This run uses the IHP SG13G2 PDK with a modified .lib file. The gates' delay, capacitance and power values were changed, so the results differ from those of the original IHP SG13G2. The other PDK files (.lef, .gds, wire RC) are unchanged.

===== src/rtl/ca3_hash_pkg.sv =====
// Shared definitions for the hash sequencer: FSM encoding, default sizes and
// the rotate helpers used by the round function.
package ca3_hash_pkg;

  typedef enum logic [1:0] {
    IDLE   = 2'd0,
    ABSORB = 2'd1,
    MIX    = 2'd2,
    DONE   = 2'd3
  } ca3_state_e;

  localparam int CA3_W_DEF      = 8;
  localparam int CA3_ROUNDS_DEF = 2;
  // The rotate helpers work on a fixed carrier width; callers cast in and out.
  localparam int CA3_WMAX       = 64;

  function automatic logic [CA3_WMAX-1:0] ca3_mask(input int w);
    logic [CA3_WMAX-1:0] msk;
    msk = '0;
    for (int i = 0; i < CA3_WMAX; i++)
      if (i < w) msk[i] = 1'b1;
    return msk;
  endfunction

  // Valid for 0 < n < w <= CA3_WMAX.
  function automatic logic [CA3_WMAX-1:0] rotl(input logic [CA3_WMAX-1:0] x,
                                               input int w, input int n);
    return ((x << n) | (x >> (w - n))) & ca3_mask(w);
  endfunction

  function automatic logic [CA3_WMAX-1:0] rotr(input logic [CA3_WMAX-1:0] x,
                                               input int w, input int n);
    return ((x >> n) | (x << (w - n))) & ca3_mask(w);
  endfunction

endpackage


===== src/rtl/CA3_and_2.sv =====
// Two-input AND cell used by the round function's nonlinear term.
module CA3_and_2 (
  input  logic a,
  input  logic b,
  output logic y
);
  assign y = a & b;
endmodule


===== src/rtl/ca3_hash_round.sv =====
// Combinational round function R(H,k) = rotl(H,1) ^ (H & rotr(H,2)) ^ k.
module ca3_hash_round
  import ca3_hash_pkg::*;
#(
  parameter int W = CA3_W_DEF
) (
  input  logic [W-1:0] h,
  input  logic [W-1:0] k,
  output logic [W-1:0] r
);

  logic [W-1:0] h_rl, h_rr2, h_and;

  assign h_rl  = W'(rotl(CA3_WMAX'(h), W, 1));
  assign h_rr2 = W'(rotr(CA3_WMAX'(h), W, 2));

  // One AND cell per bit keeps the nonlinear term mapped onto the library gate.
  for (genvar i = 0; i < W; i++) begin : g_and
    CA3_and_2 u_and (
      .a (h[i]),
      .b (h_rr2[i]),
      .y (h_and[i])
    );
  end

  assign r = h_rl ^ h_and ^ k;

endmodule


===== src/rtl/ca3_hash_round_sequencer.sv =====
// Hash front end: absorbs words over valid/ready, runs ROUNDS mixing rounds per
// word one per clock, then holds the digest until the consumer takes it.
module ca3_hash_round_sequencer
  import ca3_hash_pkg::*;
#(
  parameter int W      = CA3_W_DEF,
  parameter int ROUNDS = CA3_ROUNDS_DEF
) (
  input  logic         clk,
  input  logic         rst,
  input  logic         start,
  input  logic [W-1:0] seed,
  input  logic         in_valid,
  output logic         in_ready,
  input  logic [W-1:0] in_data,
  input  logic         in_last,
  output logic         out_valid,
  input  logic         out_ready,
  output logic [W-1:0] digest,
  output logic         busy
);

  localparam int RW = (ROUNDS > 1) ? $clog2(ROUNDS) : 1;
  localparam logic [RW-1:0] RLAST = RW'(ROUNDS - 1);

  ca3_state_e    state, state_nx;
  logic [W-1:0]  h, m, k, h_nx;
  logic [RW-1:0] round;
  logic          last_q;

  // Round 0 mixes in the message word; later rounds use the round index as key.
  assign k = (round == '0) ? m : W'(round);

  ca3_hash_round #(.W(W)) u_round (
    .h (h),
    .k (k),
    .r (h_nx)
  );

  always_ff @(posedge clk) begin
    if (rst) state <= IDLE;
    else     state <= state_nx;
  end

  always_comb begin
    state_nx  = state;
    in_ready  = 1'b0;
    out_valid = 1'b0;
    busy      = 1'b1;
    case (state)
      IDLE: begin
        busy = 1'b0;
        if (start) state_nx = ABSORB;
      end
      ABSORB: begin
        in_ready = 1'b1;
        if (in_valid) state_nx = MIX;
      end
      MIX: begin
        if (round == RLAST) state_nx = last_q ? DONE : ABSORB;
      end
      DONE: begin
        out_valid = 1'b1;
        if (out_ready) state_nx = IDLE;
      end
      default: state_nx = IDLE;
    endcase
  end

  always_ff @(posedge clk) begin
    if (rst) begin
      h      <= '0;
      m      <= '0;
      round  <= '0;
      last_q <= 1'b0;
    end else begin
      case (state)
        IDLE: if (start) h <= seed;
        ABSORB: begin
          if (in_valid) begin
            m      <= in_data;
            last_q <= in_last;
            round  <= '0;
          end
        end
        MIX: begin
          h     <= h_nx;
          round <= (round == RLAST) ? '0 : round + 1'b1;
        end
        default: ;
      endcase
    end
  end

  assign digest = h;

endmodule


===== config.mk =====
export PLATFORM = ihp-sg13g2
export DESIGN_NAME = ca3_hash_round_sequencer
export DESIGN_NICKNAME = d
export VERILOG_FILES = /design/src/rtl/ca3_hash_pkg.sv /design/src/rtl/CA3_and_2.sv /design/src/rtl/ca3_hash_round.sv /design/src/rtl/ca3_hash_round_sequencer.sv
export SDC_FILE = /design/constraint.sdc
export NUM_CORES = 1
export LEC_CHECK = 0
export ABC_AREA = 1
export BUFFER_PORTS_ARGS = -buffer_cell sg13g2_buf_4
export CAP_MARGIN = 5
export CORE_AREA = 30 30 105 108
export DETAILED_ROUTE_END_ITERATION = 7
export DIE_AREA = 0 0 135 138
export LIB_FILES = /design/modified/sg13g2_stdcell_typ_1p20V_25C.lib
export PLACE_DENSITY = 0.71
export SLEW_MARGIN = 20
export SYNTH_ARGS = -nofsm -noshare
export SYNTH_HDL_FRONTEND = slang
export SYNTH_HIERARCHICAL = 1
export SYNTH_SLANG_ARGS = --single-unit

===== constraint.sdc =====
create_clock -name clk -period 1.7 [get_ports clk]
set_input_delay 0.34 -clock clk [delete_from_list [all_inputs] [get_ports clk]]
set_output_delay 0.34 -clock clk [all_outputs]
set_load 0.02 [all_outputs]

===== ihp-sg13g2_excerpts/config.mk =====
# From ihp-sg13g2/config.mk (excerpt)
# The design's config.mk overrides what is set with ?=.
export DONT_USE_CELLS += \
sg13g2_lgcp_1 \
sg13g2_sighold \
sg13g2_slgcp_1 \
sg13g2_dfrbp_2
export IO_PLACER_V ?= Metal2
export IO_PLACER_H ?= Metal3
export CORE_MARGIN ?= 17.5
export PLACE_DENSITY ?= 0.65
export MIN_ROUTING_LAYER    ?= Metal2
export MAX_ROUTING_LAYER    ?= Metal5

===== ihp-sg13g2_excerpts/tech.lef =====
# From ihp-sg13g2/lef/sg13g2_tech.lef (excerpt)
LAYER Metal1
  TYPE ROUTING ;
  DIRECTION HORIZONTAL ;
  PITCH 0.42 ;
  WIDTH 0.16 ;
END Metal1
LAYER Metal2
  TYPE ROUTING ;
  DIRECTION VERTICAL ;
  PITCH 0.48 ;
  WIDTH 0.20 ;
END Metal2
LAYER Metal3
  TYPE ROUTING ;
  DIRECTION HORIZONTAL ;
  PITCH 0.42 ;
  WIDTH 0.20 ;
END Metal3
LAYER Metal4
  TYPE ROUTING ;
  DIRECTION VERTICAL ;
  PITCH 0.48 ;
  WIDTH 0.20 ;
END Metal4
LAYER Metal5
  TYPE ROUTING ;
  DIRECTION HORIZONTAL ;
  PITCH 0.42 ;
  WIDTH 0.20 ;
END Metal5
# From ihp-sg13g2/lef/sg13g2_stdcell.lef (excerpt)
SITE CoreSite
  CLASS CORE ;
  SIZE 0.48 BY 3.78 ;
END CoreSite

===== ihp-sg13g2_excerpts/setRC.tcl =====
# From ihp-sg13g2/setRC.tcl (excerpt)
# Resistance in kohm and capacitance in pF, per um of wire. Final timing uses extracted values instead.
set_layer_rc -layer Metal2 -resistance 2.53519E-03 -capacitance 1.69121E-04
set_layer_rc -layer Metal3 -resistance 1.54329E-03 -capacitance 1.82832E-04
set_layer_rc -layer Metal4 -resistance 6.31424E-04 -capacitance 1.66454E-04
set_layer_rc -layer Metal5 -resistance 6.84051E-04 -capacitance 8.57431E-05
set_wire_rc -signal -resistance 2.07259E-03 -capacitance 1.73072E-04
set_wire_rc -clock -resistance 2.48603E-03 -capacitance 1.44812E-04

===== ihp-sg13g2_excerpts/modified/cells.lib =====
/* Modified .lib (not the original IHP SG13G2 values) */
/* An excerpt, not the whole library; the values are the modified ones that the flow read. Cells:
   for some kinds of gate, the type with the most instances after synthesis of the first run. It
   also covers part of the worst setup path after synthesis of the first run. Delay tables are given
   for some arcs of that path, cut to the rows and columns near its slews and loads. Where several
   tables fit an arc's edges, the slowest sets its delay; tables that set no delay on this path are
   left out. Further tables are examples, with their first few index points only. Everything else is
   left out. */
/* /design/modified/sg13g2_stdcell_typ_1p20V_25C.lib (modified) */
library (sg13g2_stdcell_typ_1p20V_25C) {
  delay_model : table_lookup;
  capacitive_load_unit (1,pf);
  leakage_power_unit : "1pW";
  time_unit : "1ns";
  voltage_unit : "1V";
  nom_voltage : 1.2;
  power_lut_template (POWER_7x7ds1) {
    variable_1 : input_transition_time;
    variable_2 : total_output_net_capacitance;
  }
  lu_table_template (TIMING_DELAY_7x7ds1) {
    variable_1 : input_net_transition;
    variable_2 : total_output_net_capacitance;
  }
  power_lut_template (passive_POWER_7x1ds1) {
    variable_1 : input_transition_time;
  }
  cell (sg13g2_a21oi_1) {
    area : 9.072;
    cell_leakage_power : 77.8444;
    pin (Y) {
      direction : "output";
      function : "!((A1*A2)+B1)";
    }
    pin (A1) {
      direction : "input";
      capacitance : 0.00295364;
      rise_capacitance : 0.0029262;
      fall_capacitance : 0.00298108;
    }
    pin (A2) {
      direction : "input";
      capacitance : 0.0029885;
      rise_capacitance : 0.0030339;
      fall_capacitance : 0.0029431;
    }
    pin (B1) {
      direction : "input";
      capacitance : 0.00282072;
      rise_capacitance : 0.00288982;
      fall_capacitance : 0.00275163;
    }
  }
  cell (sg13g2_a21oi_2) {
    area : 14.5152;
    pin (Y) {
      direction : "output";
      function : "!((A1*A2)+B1)";
      timing () {
        related_pin : "A1";
        timing_sense : negative_unate;
        timing_type : combinational;
        cell_rise (TIMING_DELAY_7x7ds1) {
          index_1 ("0.0186, 0.0966, 0.174");
          index_2 ("0.001, 0.0468");
          values ( \
            "0.067022, 0.280276", \
            "0.105658, 0.331102", \
            "0.125976, 0.373693" \
          );
        }
      }
    }
    pin (A1) {
      direction : "input";
      capacitance : 0.00569678;
      rise_capacitance : 0.00564295;
      fall_capacitance : 0.0057506;
    }
    pin (A2) {
      direction : "input";
      capacitance : 0.00595867;
      rise_capacitance : 0.00604793;
      fall_capacitance : 0.00586942;
    }
    pin (B1) {
      direction : "input";
      capacitance : 0.00552731;
      rise_capacitance : 0.00566602;
      fall_capacitance : 0.00538859;
    }
  }
  cell (sg13g2_buf_8) {
    area : 23.5872;
    cell_leakage_power : 519.518;
    pin (X) {
      direction : "output";
      function : "A";
      timing () {
        related_pin : "A";
        timing_sense : positive_unate;
        timing_type : combinational;
        cell_rise (TIMING_DELAY_7x7ds1) {
          index_1 ("0.0186, 0.0966, 0.174");
          index_2 ("0.001, 0.1872");
          values ( \
            "0.0620161, 0.142869", \
            "0.103983, 0.186141", \
            "0.131286, 0.215624" \
          );
        }
      }
    }
    pin (A) {
      direction : "input";
      capacitance : 0.00925104;
      rise_capacitance : 0.00940556;
      fall_capacitance : 0.00909654;
    }
  }
  cell (sg13g2_dfrbpq_1) {
    area : 48.9888;
    cell_leakage_power : 311.415;
    pin (Q) {
      direction : "output";
      function : "IQ";
      timing () {
        related_pin : "CLK";
        timing_sense : non_unate;
        timing_type : rising_edge;
        cell_rise (TIMING_DELAY_7x7ds1) {
          index_1 ("0.0186, 0.0966, 0.174");
          index_2 ("0.0234, 0.039, 0.0648");
          values ( \
            "0.323472, 0.386713, 0.491643", \
            "0.379165, 0.442576, 0.546983", \
            "0.416465, 0.47986, 0.584251" \
          );
        }
      }
    }
    pin (CLK) {
      direction : "input";
      capacitance : 0.00293586;
      rise_capacitance : 0.00314751;
      fall_capacitance : 0.00268893;
      internal_power () {
        rise_power (passive_POWER_7x1ds1) {
          index_1 ("0.0186, 0.0966, 0.174");
          values ( \
            "0.00640714, 0.00618309, 0.0061984" \
          );
        }
      }
    }
    pin (D) {
      direction : "input";
      capacitance : 0.0015048;
      rise_capacitance : 0.0014941;
      fall_capacitance : 0.0015155;
    }
    pin (RESET_B) {
      direction : "input";
      capacitance : 0.00539186;
      rise_capacitance : 0.00540239;
      fall_capacitance : 0.00538308;
    }
    ff (IQ,IQN) {
      clear : "RESET_B'";
      clocked_on : "CLK";
      next_state : "D";
    }
  }
  cell (sg13g2_inv_1) {
    area : 5.4432;
    cell_leakage_power : 73.7137;
    pin (Y) {
      direction : "output";
      function : "!(A)";
      timing () {
        related_pin : "A";
        timing_sense : negative_unate;
        timing_type : combinational;
        cell_fall (TIMING_DELAY_7x7ds1) {
          index_1 ("0.0186, 0.0966, 0.174, 0.3294");
          index_2 ("0.001, 0.0234, 0.039");
          values ( \
            "0.0186908, 0.0678193, 0.100212", \
            "0.0373031, 0.110779, 0.146153", \
            "0.0473824, 0.142781, 0.184402", \
            "0.06013, 0.19067, 0.244361" \
          );
        }
      }
      internal_power () {
        related_pin : "A";
        rise_power (POWER_7x7ds1) {
          index_1 ("0.0186, 0.0966");
          index_2 ("0.001, 0.0234");
          values ( \
            "0.000804736, 0.00103484", \
            "0.000804498, 0.000906751" \
          );
        }
      }
    }
    pin (A) {
      direction : "input";
      capacitance : 0.00318287;
      rise_capacitance : 0.00324031;
      fall_capacitance : 0.00312544;
    }
  }
  cell (sg13g2_nand2_1) {
    area : 7.2576;
    cell_leakage_power : 66.6214;
    pin (Y) {
      direction : "output";
      function : "!(A*B)";
    }
    pin (A) {
      direction : "input";
      capacitance : 0.00271277;
      rise_capacitance : 0.00275198;
      fall_capacitance : 0.00267357;
    }
    pin (B) {
      direction : "input";
      capacitance : 0.00279943;
      rise_capacitance : 0.00291027;
      fall_capacitance : 0.00268859;
    }
  }
  cell (sg13g2_nand2_2) {
    area : 10.8864;
    pin (Y) {
      direction : "output";
      function : "!(A*B)";
      timing () {
        related_pin : "B";
        timing_sense : negative_unate;
        timing_type : combinational;
        cell_fall (TIMING_DELAY_7x7ds1) {
          index_1 ("0.0966, 0.174");
          index_2 ("0.001, 0.0468");
          values ( \
            "0.0900481, 0.26714", \
            "0.11104, 0.316674" \
          );
        }
      }
    }
    pin (A) {
      direction : "input";
      capacitance : 0.00525612;
      rise_capacitance : 0.00534317;
      fall_capacitance : 0.00516909;
    }
    pin (B) {
      direction : "input";
      capacitance : 0.00537034;
      rise_capacitance : 0.00559517;
      fall_capacitance : 0.00514551;
    }
  }
  cell (sg13g2_nor2_1) {
    area : 7.2576;
    pin (Y) {
      direction : "output";
      function : "!(A+B)";
      timing () {
        related_pin : "B";
        timing_sense : negative_unate;
        timing_type : combinational;
        cell_rise (TIMING_DELAY_7x7ds1) {
          index_1 ("0.0186, 0.0966");
          index_2 ("0.001, 0.0234");
          values ( \
            "0.0503301, 0.238395", \
            "0.082812, 0.288527" \
          );
        }
      }
    }
    pin (A) {
      direction : "input";
      capacitance : 0.00240214;
      rise_capacitance : 0.00237962;
      fall_capacitance : 0.00242465;
    }
    pin (B) {
      direction : "input";
      capacitance : 0.00230606;
      rise_capacitance : 0.00236429;
      fall_capacitance : 0.00224782;
    }
  }
  cell (sg13g2_nor2_2) {
    area : 10.8864;
    cell_leakage_power : 154.251;
    pin (Y) {
      direction : "output";
      function : "!(A+B)";
    }
    pin (A) {
      direction : "input";
      capacitance : 0.00458462;
      rise_capacitance : 0.0045485;
      fall_capacitance : 0.00462074;
    }
    pin (B) {
      direction : "input";
      capacitance : 0.00442741;
      rise_capacitance : 0.00454338;
      fall_capacitance : 0.00431143;
    }
  }
  cell (sg13g2_o21ai_1) {
    area : 9.072;
    cell_leakage_power : 148.169;
    pin (Y) {
      direction : "output";
      function : "!((A1+A2)*B1)";
      timing () {
        related_pin : "B1";
        timing_sense : negative_unate;
        timing_type : combinational;
        when : "(!A1 * A2)";
        cell_rise (TIMING_DELAY_7x7ds1) {
          index_1 ("0.0186, 0.0966");
          index_2 ("0.001, 0.0234, 0.039");
          values ( \
            "0.0230659, 0.0913994, 0.137413", \
            "0.043993, 0.129585, 0.176599" \
          );
        }
      }
      internal_power () {
        related_pin : "B1";
        rise_power (POWER_7x7ds1) {
          index_1 ("0.0186, 0.0966, 0.174");
          index_2 ("0.001, 0.0234");
          values ( \
            "0.00127734, 0.0016647", \
            "0.00116167, 0.00148667", \
            "0.0012735, 0.00137757" \
          );
        }
      }
    }
    pin (A1) {
      direction : "input";
      capacitance : 0.00370871;
      rise_capacitance : 0.0038106;
      fall_capacitance : 0.00360681;
    }
    pin (A2) {
      direction : "input";
      capacitance : 0.00367466;
      rise_capacitance : 0.00388029;
      fall_capacitance : 0.00346903;
    }
    pin (B1) {
      direction : "input";
      capacitance : 0.00353059;
      rise_capacitance : 0.00362958;
      fall_capacitance : 0.0034316;
    }
  }
  cell (sg13g2_tiehi) {
    area : 7.2576;
    cell_leakage_power : 35.4203;
    pin (L_HI) {
      direction : "output";
      function : "1";
    }
  }
}

The following results are with the modified .lib, not the original.
---- Yosys cells after proc, flatten, opt, wreduce, memory -nomap -nowiden ----
Index checks and enable logic that the tools add are counted.
word-level totals
  register bits ........................... 20
  input bits .............................. 22
  output and inout bits ................... 11
  logic and storage cells ................. 47
operators by class
  add/sub/neg operators ................... 1
  eq/ne operators ......................... 7
  multiplexer cells ....................... 15
  bitwise logic cells ..................... 12
  reductions and logical operators ........ 7
operators by type and width
  cell                                           count
  2-to-1 mux 8 bit                               2
  case mux 8 bit (2 select lines)                1
  XOR 8 bit                                      2
  2-to-1 mux 2 bit                               5
  AND 1 bit                                      8
  != test 2 bit, second input constant           4
  OR 6 x 8 -> 8 bit                              1
  OR 8 x 1 -> 8 bit                              1
  case mux 2 bit (4 select lines)                1
  AND reduction 2 bit                            3
  2-to-1 mux 1 bit                               5
  == test 2 bit, second input constant           2
  AND reduction 4 bit                            1
  nonzero test 2 bit                             2
  == test 2 x 1 -> 1 bit, second input constant  1
  logical NOT 2 bit                              1
  case mux 1 bit (2 select lines)                1
  adder 1 bit, second input constant             1

---- Logic depth before layout (Yosys ltp) ----
Gate-level depths: netlist of the first run.
  depth after elaboration ................. 5
  mapped depth ............................ 11
  depth with buffers taken out ............ 11

---- Cells and area by module ----
Netlist of the first run, hierarchy kept.
by module, submodules not included
  module                    times used  cells an instance  area each (um^2)  seq. area each (um^2)
  ca3_hash_round_sequencer  1           139                1968.6            979.8
  ca3_hash_round            1           64                 522.5             0.0
  CA3_and_2                 8           3                  23.6              0.0

---- Least setup slack after synthesis of the first run ----
Ideal clock, no wire load.
  path type ............................... register to register
  start ................................... register h[0], in the netlist digest[0]
  end ..................................... register h[6], in the netlist digest[6]
  setup time .............................. 0.191 ns
  arrival ................................. 1.118 ns
  required time ........................... 1.509 ns
  setup slack ............................. 0.391 ns
  cell stages (with the launch flop) ...... 11
  path buffers ............................ 0
  clock period less this slack ............ 1.309 ns
  cell sequence ........................... dfrbpq_1 inv_1 nor2_2 inv_1 nor2_2 nor3_1 nor2_1 nand2_2 o21ai_1 inv_1 a21oi_2
on the way
  word-level cells in the longest chain between the ends .. 5
ends and longest elaborated chain
  what                             line                            text
  start: declaration               ca3_hash_round_sequencer.sv:27  logic [W-1:0] h, m, k, h_nx;
  start signal: assignment         ca3_hash_round_sequencer.sv:87  h <= h_nx;
  OR 6 x 8 -> 8 bit                ca3_hash_pkg.sv:33              return ((x >> n) | (x << (w - n))) & ca3_mask(w);
  AND 1 bit                        CA3_and_2.sv:7                  assign y = a & b;
  via u_round.h_and[6]             ca3_hash_round.sv:12            logic [W-1:0] h_rl, h_rr2, h_and;
  XOR 8 bit (2 in series)          ca3_hash_round.sv:26            assign r = h_rl ^ h_and ^ k;
  via h_nx[6]                      ca3_hash_round_sequencer.sv:27
  case mux 8 bit (2 select lines)  ca3_hash_round_sequencer.sv:77  case (state)
The timed path passes the listed nets, and every way through them passes these cells.
A chain may end at the register's enable or synchronous reset.

---- Final worst setup path of the first run ----
  start ................................... register round
  end ..................................... register h[3], in the netlist digest[3]
on the way
  word-level cells in the longest chain between the ends .. 3
ends and longest elaborated chain
  what                             line                            text
  start: declaration               ca3_hash_round_sequencer.sv:28  logic [RW-1:0] round;
  start signal: assignment         ca3_hash_round_sequencer.sv:88  round <= (round == RLAST) ? '0 : round + 1'b1;
  2-to-1 mux 8 bit                 ca3_hash_round_sequencer.sv:32  assign k = (round == '0) ? m : W'(round);
  via k[3]                         ca3_hash_round_sequencer.sv:27
  XOR 8 bit                        ca3_hash_round.sv:26
  via h_nx[3]                      ca3_hash_round_sequencer.sv:27
  case mux 8 bit (2 select lines)  ca3_hash_round_sequencer.sv:77
The timed path passes the listed nets, and every way through them passes these cells.

---- Cells and area after synthesis of the first run, for the excerpt's cell types ----
instances and area
  cell type        count  total area (um^2)
  inv_1            55     299.4
  o21ai_1          38     344.7
  nor2_2           26     283.0
  dfrbpq_1         20     979.8
  nor2_1           19     137.9
  a21oi_1          16     145.2
  nand2_1          10     72.6
  a21oi_2          3      43.5
  buf_8            2      47.2
  nand2_2          2      21.8
  tiehi            1      7.3
  other types (8)  35     297.6
  total            227    2679.9

---- Slew, load and delay along the worst setup path after synthesis of the first run ----
Ideal clock, no wire load.
start of the path
  path type ............................... register to register
  launch clock arrival .................... 0.0000 ns
arcs
  cell type  timing arc  edge in and out  input slew (ns)  load capacitance (pF)  cell delay (ns)  output arrival (ns)
  dfrbpq_1   CLK to Q    rise to rise     0.0000           0.0444                 0.3955           0.3955
  inv_1      A to Y      rise to fall     0.2735           0.0043                 0.0730           0.4684
  nor2_2     B to Y      fall to rise     0.0558           0.0078                 0.0902           0.5586
  inv_1      A to Y      rise to fall     0.0798           0.0043                 0.0434           0.6020
  nor2_2     B to Y      fall to rise     0.0295           0.0062                 0.0714           0.6734
  nor3_1     C to Y      rise to fall     0.0727           0.0022                 0.0622           0.7357
  nor2_1     B to Y      fall to rise     0.0896           0.0056                 0.1218           0.8575
  nand2_2    B to Y      rise to fall     0.1090           0.0034                 0.1031           0.9605
  o21ai_1    B1 to Y     fall to rise     0.0518           0.0032                 0.0395           1.0001
  inv_1      A to Y      rise to fall     0.0627           0.0058                 0.0425           1.0426
  a21oi_2    A1 to Y     fall to rise     0.0304           0.0015                 0.0752           1.1178
end of the path
  arrival ................................. 1.1178 ns
  required time ........................... 1.5090 ns
  setup slack ............................. 0.3912 ns

The following results are with the modified .lib, not the original.
==> impl_results.md, run 1 <==
* Outcome: completed
* Fraction of layout cells with a size suffix above 1 at between 20% and 30%
* Global placement routability congestion at around 0.5
* IO Count at 33
* Final design utilization at 59.84%
* Clock tree from TritonCTS: done
* Count of vias placed by the detailed router at around 1400
* Kind of launch point of the worst setup path: register
* Number of tap cells added at floorplan at 0
* Internal at 0.7455 mW
* Number of antenna violations at the first check in global routing at 0
* CP max FO at 6
* Number of detailed-route iterations in the first pass at 4
* Pins over their fanout limit at 0
* Wl on Metal2 at 2625 um
* Total Metal4 wirelength after detailed routing at around 48 um
* Sequence of cells on the critical path: buf_1 > nor2_1 > nor2_2 > o21ai_1 > inv_1 > nor2_1 > nand2_1 > o21ai_1 > inv_1 > a21oi_1
* Relative contribution of sequential cells to total power at approximately two fifths
* Power share of the clock group at around an eighth
* Switching power share of the total at 46.85%
* RSZ-0062 raised after global routing: false
* Delay of the slowest cell on the worst path at about 290 ps
* Number of slew-limit violations in the final report at 0
* Slowest CP cell: dfrbpq_1
* Sinks on Clock Net at 20
* Leakage at just over 100 nW
* Number of standard-cell rows in the floorplan at 20
* Cell area after synthesis at 0.002680 sq mm
* Number of global-route vias before repair at about 1400
* CORE AREA at 0.005625 sq mm
* Count of warnings emitted by yosys at 12
* Classification of the worst-slack hold path: input pin to register
* Flip-flop and latch count after synthesis at 20
* Number of nets with antenna violations after routing at 0
* Sum of negative setup slack at 0 ps
* DRT Wirelength at between 4000 and 5000 um
* Drt drc at 0
* Category of the critical setup timing path: register to register
* Achievable clock frequency at just under 700 MHz
* Clock-pin transition on the worst setup and hold timing paths at 50 ps
* Number of max-cap violations at 0
* Post-place setup slack at around 260 ps
* Overflow left after global routing at 0
* Number of buffer and inverter instances along the worst setup path at 3
* Net switching power at roughly 0.66 mW
* Ratio of final minimum period to clock period at between 80% and 90%
* Placed Area at 0.003293 sq mm
* Post-layout total power at approximately 1.4 mW
* Unique cell type count in the Yosys netlist at 19
* Maximum VDD drop at 2685 uV
* Element type at the critical path end: register
* Slack of the critical path at roughly 240 ps
* DIE HEIGHT at 138 um
* Wire per inst at 16.79 um
* Port Buf Inserts at 32
* Maximum clock insertion buffer count at 2
* Filler Cell Count at 350
* Nets@finish at 314
* Cts bufs inserted at 5
* Via-to-Cell Ratio at roughly 4.7
* Number of DRC markers in iteration 0 at 40
* WP data required at roughly 1700 ps
* Width of the die at roughly 140 um
* Gr usage total at between 3 and 4%
* Cts-stage hold buffer count at 0
* Source-to-sink clock delay at the later pin of the worst-skew pair at 210 ps
* Count of cells resized by post-cts repair at 0
* Register area share after synthesis at 36.56%
* Global-route wire length before repair at roughly 7700 um
* Cell chosen for the clock root: buf_4
* Post-route design area at around 0.0034 sq mm
* Family with the most delay on the worst path: simple AND/OR/NAND/NOR gates
* Power density normalized to cell area at approximately 420 mW/mm^2
* Total of endpoints with negative setup slack in the final report at 0
* Final critical-path required period at roughly 1500 ps
* Headroom to the max-slew limit at between 90% and 100%
* Layout overhead on the synthesized area at 25.59%
* Initial cell density of the core at 47.65%
* Number of H-tree branching levels at 2
* Total die area at around 0.019 sq mm
* Tightest Pin Transition at ~240 ps
* Post-Synthesis Cells at about 230
* Count of buffers added by post-CTS timing repair for setup at 0
* Pin count of the biggest net entering global routing at 9
* Final setup skew at about 4 ps
* Detailed placer's ending HPWL at between 4000 and 5000 um
* Post-synthesis average cell area at 11.81 sq um
* Total inserted antenna cells at 0
* Final-report hold violation count at 0
* Metal3 layer wire length in the routed design at ~2200 um
* Combinational cell fraction of total power at 46.2%
* Data arrival time of the worst path at between 1000 and 1500 ps
[layout by cell type, fill, tap and decap left out]
cell type  count
buf_4         37
tiehi         20
inv_2         16
nor2b_1        2
o21ai_1       38
nand2_2        2
a21oi_2        3
nor2_2        26
nor3_1        10
buf_1         12
a21oi_1       16
nand2_1       10
inv_1         55
nand3b_1       1
inv_4          2
nand2b_1       1
dfrbpq_1      20
nor2_1        19
[registers in the layout (all words and copies together), names as in the netlist]
name,flops
digest,8
last_q,1
m,8
round,1
state,2
[cells in the mapped netlist, drive strengths merged]
cell type,count,share of area [%]
nand2,12,3.5
nor2b,2,0.68
nor2,45,16
inv,73,16
dfrbpq,20,37
o21ai,38,13
buf,5,2.8
tiehi,1,0.27
nand3b,1,0.47
a21oi,19,7.0
nor3,10,3.4
nand2b,1,0.34
[through the flow]
step                      std cells  hold WS [ps]
after floorplan                 246         384.8
after global placement          285         408.4
after detailed placement        285         414.6
after CTS                       290         290.3
after global routing            290         284.5
final                           290         295.5
[power by group through the flow]
| stage | Combinational, mW | Clock [mW] | Sequential (mW) |
|---|---|---|---|
| 2_1_floorplan | 0.430 | 0 | 0.606 |
| 3_3_place_gp | 0.650 | 0 | 0.588 |
| 3_5_place_dp | 0.657 | 0 | 0.590 |
| 4_1_cts | 0.660 | 0.181 | 0.586 |
| 5_1_grt | 0.740 | 0.199 | 0.599 |
| 6_report | 0.648 | 0.172 | 0.583 |
[routing by layer]
| layer | global-route usage [%] | vias up | part of all wire, % |
|---|---|---|---|
| Metal2 | 8.541 | 542 | 54 |
| Metal4 | 0 | 0 | 0.99 |
| Metal3 | 6.281 | 14 | 45 |
| Metal1 | - | 803 | - |
| Metal5 | 0 | - | 0 |
[cell families after synthesis]
logic type	share of synthesized area (%)
other	0.2708
and+or+nand+nor	24.10
DFF	36.56
buffers and inverters	19.16
AOI/OAI and AO/OA	19.91
[cell type report]
type | count | area (sq um) | area share [%]
tie cells | 20 | 145.2 | 4.313
clock buffers | 5 | 72.58 | 2.156
inverters | 73 | 437.3 | 12.99
repair buffers | 44 | 551.6 | 16.39
flip-flops and latches | 20 | 979.8 | 29.11
multi-input cells | 128 | 1179 | 35.04
[path summary, 6_finish.rpt]
kind	end	depth (start not counted)	from	slack (ps)
worst max register to register	digest[3]	10	round	240
worst max-delay path	digest[3]	10	round	240
worst min register to register	m[3]	2	m[3]	430
worst min-delay path	state[1]	2	rst	300
Power figures use the tool's default switching activity.
==> inputs of run 2 (changes only) <==
CORE_AREA = 30 30 104 107   (was 30 30 105 108)
DIE_AREA = 0 0 134 137   (was 0 0 135 138)
PLACE_DENSITY = 0.73   (was 0.71)
SYNTH_HIERARCHICAL = default   (was 1)
The following results are with the modified .lib, not the original.
==> run 2 against run 1 <==
Compared with the run above: sequential power down 13%; largest power group is now sequential cells; synthesized cell count down 3.5%; clock-buffer cell count unchanged; clock power is essentially flat; routed wire length up 0.47%; global-route usage increased by 0.16 points; critical endpoint is now m[5]; sequential cell count stayed put; area after synthesis fell by 0.88%; worst hold slack lost 2.5 ps.
==> impl_results.md, run 2 <==
* Cell chosen for the clock root: buf_4
* Port Buf Inserts at 32
* Number of tap cells added at floorplan at 0
* CORE AREA at 0.005552 sq mm
* Count of vias placed by the detailed router at ~1200
* Sum of negative setup slack at 0 ps
* Metal3 layer wire length in the routed design at approximately 2200 um
* Placed Cells incl. Taps at approximately 260
* Count leader, synth: inv_1
* Clock tree from TritonCTS: done
* Main area contributors after synthesis: dfrbpq_1 37%, o21ai_1 15%, inv_1 11%
* Final non-filler cell total at roughly 270
* Number of buffer and inverter instances along the worst setup path at 2
* Total die area at approximately 0.018 sq mm
* CP max FO at 8
* Category of the critical setup timing path: register to register
* Unique cell type count in the Yosys netlist at 17
* Number of detailed-route iterations in the first pass at 4
* Number of standard-cell rows in the floorplan at 20
* Total inserted antenna cells at 0
* Final-report hold violation count at 0
* Final critical-path required period at between 1000 and 1500 ps
* Element type at the critical path end: register
* Family with the most delay on the worst path: simple AND/OR/NAND/NOR gates
* Sequence of cells on the critical path: inv_4 > nor2_2 > nand2_1 > buf_2 > o21ai_1 > a21oi_1
* DIE HEIGHT at approximately 140 um
* Number of nets with antenna violations after routing at 0
* Power density normalized to cell area at around 370 mW/mm^2
* RSZ-0062 raised after global routing: false
* Synth Flop Type: dfrbpq_1
* Fraction of post-synthesis cell area in the top cell type by area at a little under two fifths
* Number of max-cap violations at 0
* Clock-pin transition on the worst setup and hold timing paths at 50 ps
* Flip-flop and latch count after synthesis at 20
* Pins over their fanout limit at 0
* Register area share after synthesis at 36.89%
* Nets@finish at 292
* Post-route design area at 0.003152 sq mm
* Drt drc at 0
* Post-synthesis average cell area at around 12 sq um
* Classification of the worst-slack hold path: input pin to register
* Gr usage total at under 10%
* Cell area after synthesis at about 0.0027 sq mm
* Cts-stage hold buffer count at 0
* Source-to-sink clock delay at the later pin of the worst-skew pair at 210 ps
* Fraction of layout cells with a size suffix above 1 at a little over a fifth
* Final setup skew at between 4 and 5 ps
* Post-layout total power at roughly 1.2 mW
* Kind of launch point of the worst setup path: register
* Number of global-route vias before repair at 1292
* Total of endpoints with negative setup slack in the final report at 0
* Slowest CP cell: nand2_1
* Data arrival time of the worst path at around 1500 ps
* Count of warnings emitted by yosys at 1
* Commonest cells in the synthesized netlist: 54 x inv_1, 44 x o21ai_1, 21 x nor2_1
* Leakage at ~110 nW
* Wire per inst at about 18 um
* Delay of the slowest cell on the worst path at approximately 370 ps
* Initial cell density of the core at a little under half
* WP data required at about 1700 ps
* Cts bufs inserted at 5
* Top library cells by usage in the layout, fill and taps aside: 54 x inv_1, 44 x o21ai_1, 37 x buf_4
* Number of antenna violations at the first check in global routing at 0
* Tightest Pin Transition at approximately 350 ps
* Number of DRC markers in iteration 0 at 51
* DRT Wirelength at just under 5000 um
* Maximum clock insertion buffer count at 2
* Worst hold margin at around 290 ps
* Number of H-tree branching levels at 2
* Count of cells resized by post-cts repair at 0
* Headroom to the max-slew limit at 86.03%
* Maximum VDD drop at roughly 4200 uV
* Overflow left after global routing at 0
* Wl on Metal2 at roughly 2700 um
* Detailed placer's ending HPWL at between 4000 and 5000 um
* Total Metal4 wirelength after detailed routing at approximately 36 um
* Placed Area at 0.003079 sq mm
* Post-Synthesis Cells at ~220
* Count of buffers added by post-CTS timing repair for setup at 0
* Commonest non-fill, non-tap cell in the layout: inv_1
* Ratio of final minimum period to clock period at 87.25%
* Global-route wire length before repair at slightly below 8000 um
* Filler Cell Count at 346
* Width of the die at around 130 um
* Outcome: completed
* Number of slew-limit violations in the final report at 0
* Achievable clock frequency at 674.2 MHz
* Sinks on Clock Net at 20
* Layout overhead on the synthesized area at 18.65%
* Leading area contributor after synthesis: dfrbpq_1
* Via-to-Cell Ratio at between 4 and 5
* IO Count at 33
* Global placement routability congestion at slightly below 0.5
* Pin count of the biggest net entering global routing at 9
[run 2: changes by cell type after synthesis, sizes merged]
cell / before / now
inv: 73 / 56
a22oi: 0 / 1
nand2: 12 / 37
nand2b: 1 / 0
nor2b: 2 / 0
buf: 5 / 16
o21ai: 38 / 44
nor2: 45 / 22
nor3: 10 / 2
[run 2: worst paths after layout]
path | cells after the start | startpoint | slack, ps | to
max | 6 | state[0] | 220 | m[5]
min | 2 | rst | 290 | round
max reg2reg | 6 | state[0] | 220 | m[5]
min reg2reg | 2 | last_q | 430 | last_q
[run 2: layout make-up]
cell class	count	area (sq um)	area share, %
Multi-Input combinational cell	126	1107	35.12
Sequential cell	20	979.8	31.09
Tie cell	20	145.2	4.606
Inverter	56	315.7	10.02
Clock buffer	5	72.58	2.303
Timing Repair Buffer	41	531.6	16.87
[run 2: kinds of logic (layout without fill, tap and decap cells)]
family,count (synthesis),in the layout,synth area share [%]
other,1,20,0.2732
buffers and inverters,72,102,21.18
AO/OA/AOI/OAI,64,64,21.93
AND/OR/NAND/NOR,62,62,19.74
flip-flops,20,20,36.89
[run 2: worst register-to-register path: cells and delay by family, from the launching register on]
family	cells	stage delay (ps)
AOI/OAI and AO/OA	2	190
DFF	1	330
and+or+nand+nor	2	490
buffers and inverters	2	290
[run 2: power by group]
group | switching (mW) | internal (mW)
registers | 0.0601 | 0.446
clock network | 0.105 | 0.0659
logic | 0.349 | 0.148
[run 2: per-layer routing]
layer | up-vias | GRT usage (%) | share of wire (%)
Metal1 | 758 | - | -
Metal4 | 0 | 0 | 0.74
Metal3 | 13 | 6.344 | 44
Metal5 | - | 0 | 0
Metal2 | 476 | 9.186 | 55
[run 2: through the flow]
stage	setup WS, ps	util [%]
final	216.8	56.76
after global routing	14.67	56.76
after floorplan	396.9	-
after detailed placement	229.4	55.46
after CTS	200.6	56.76
after global placement	271.9	55.46
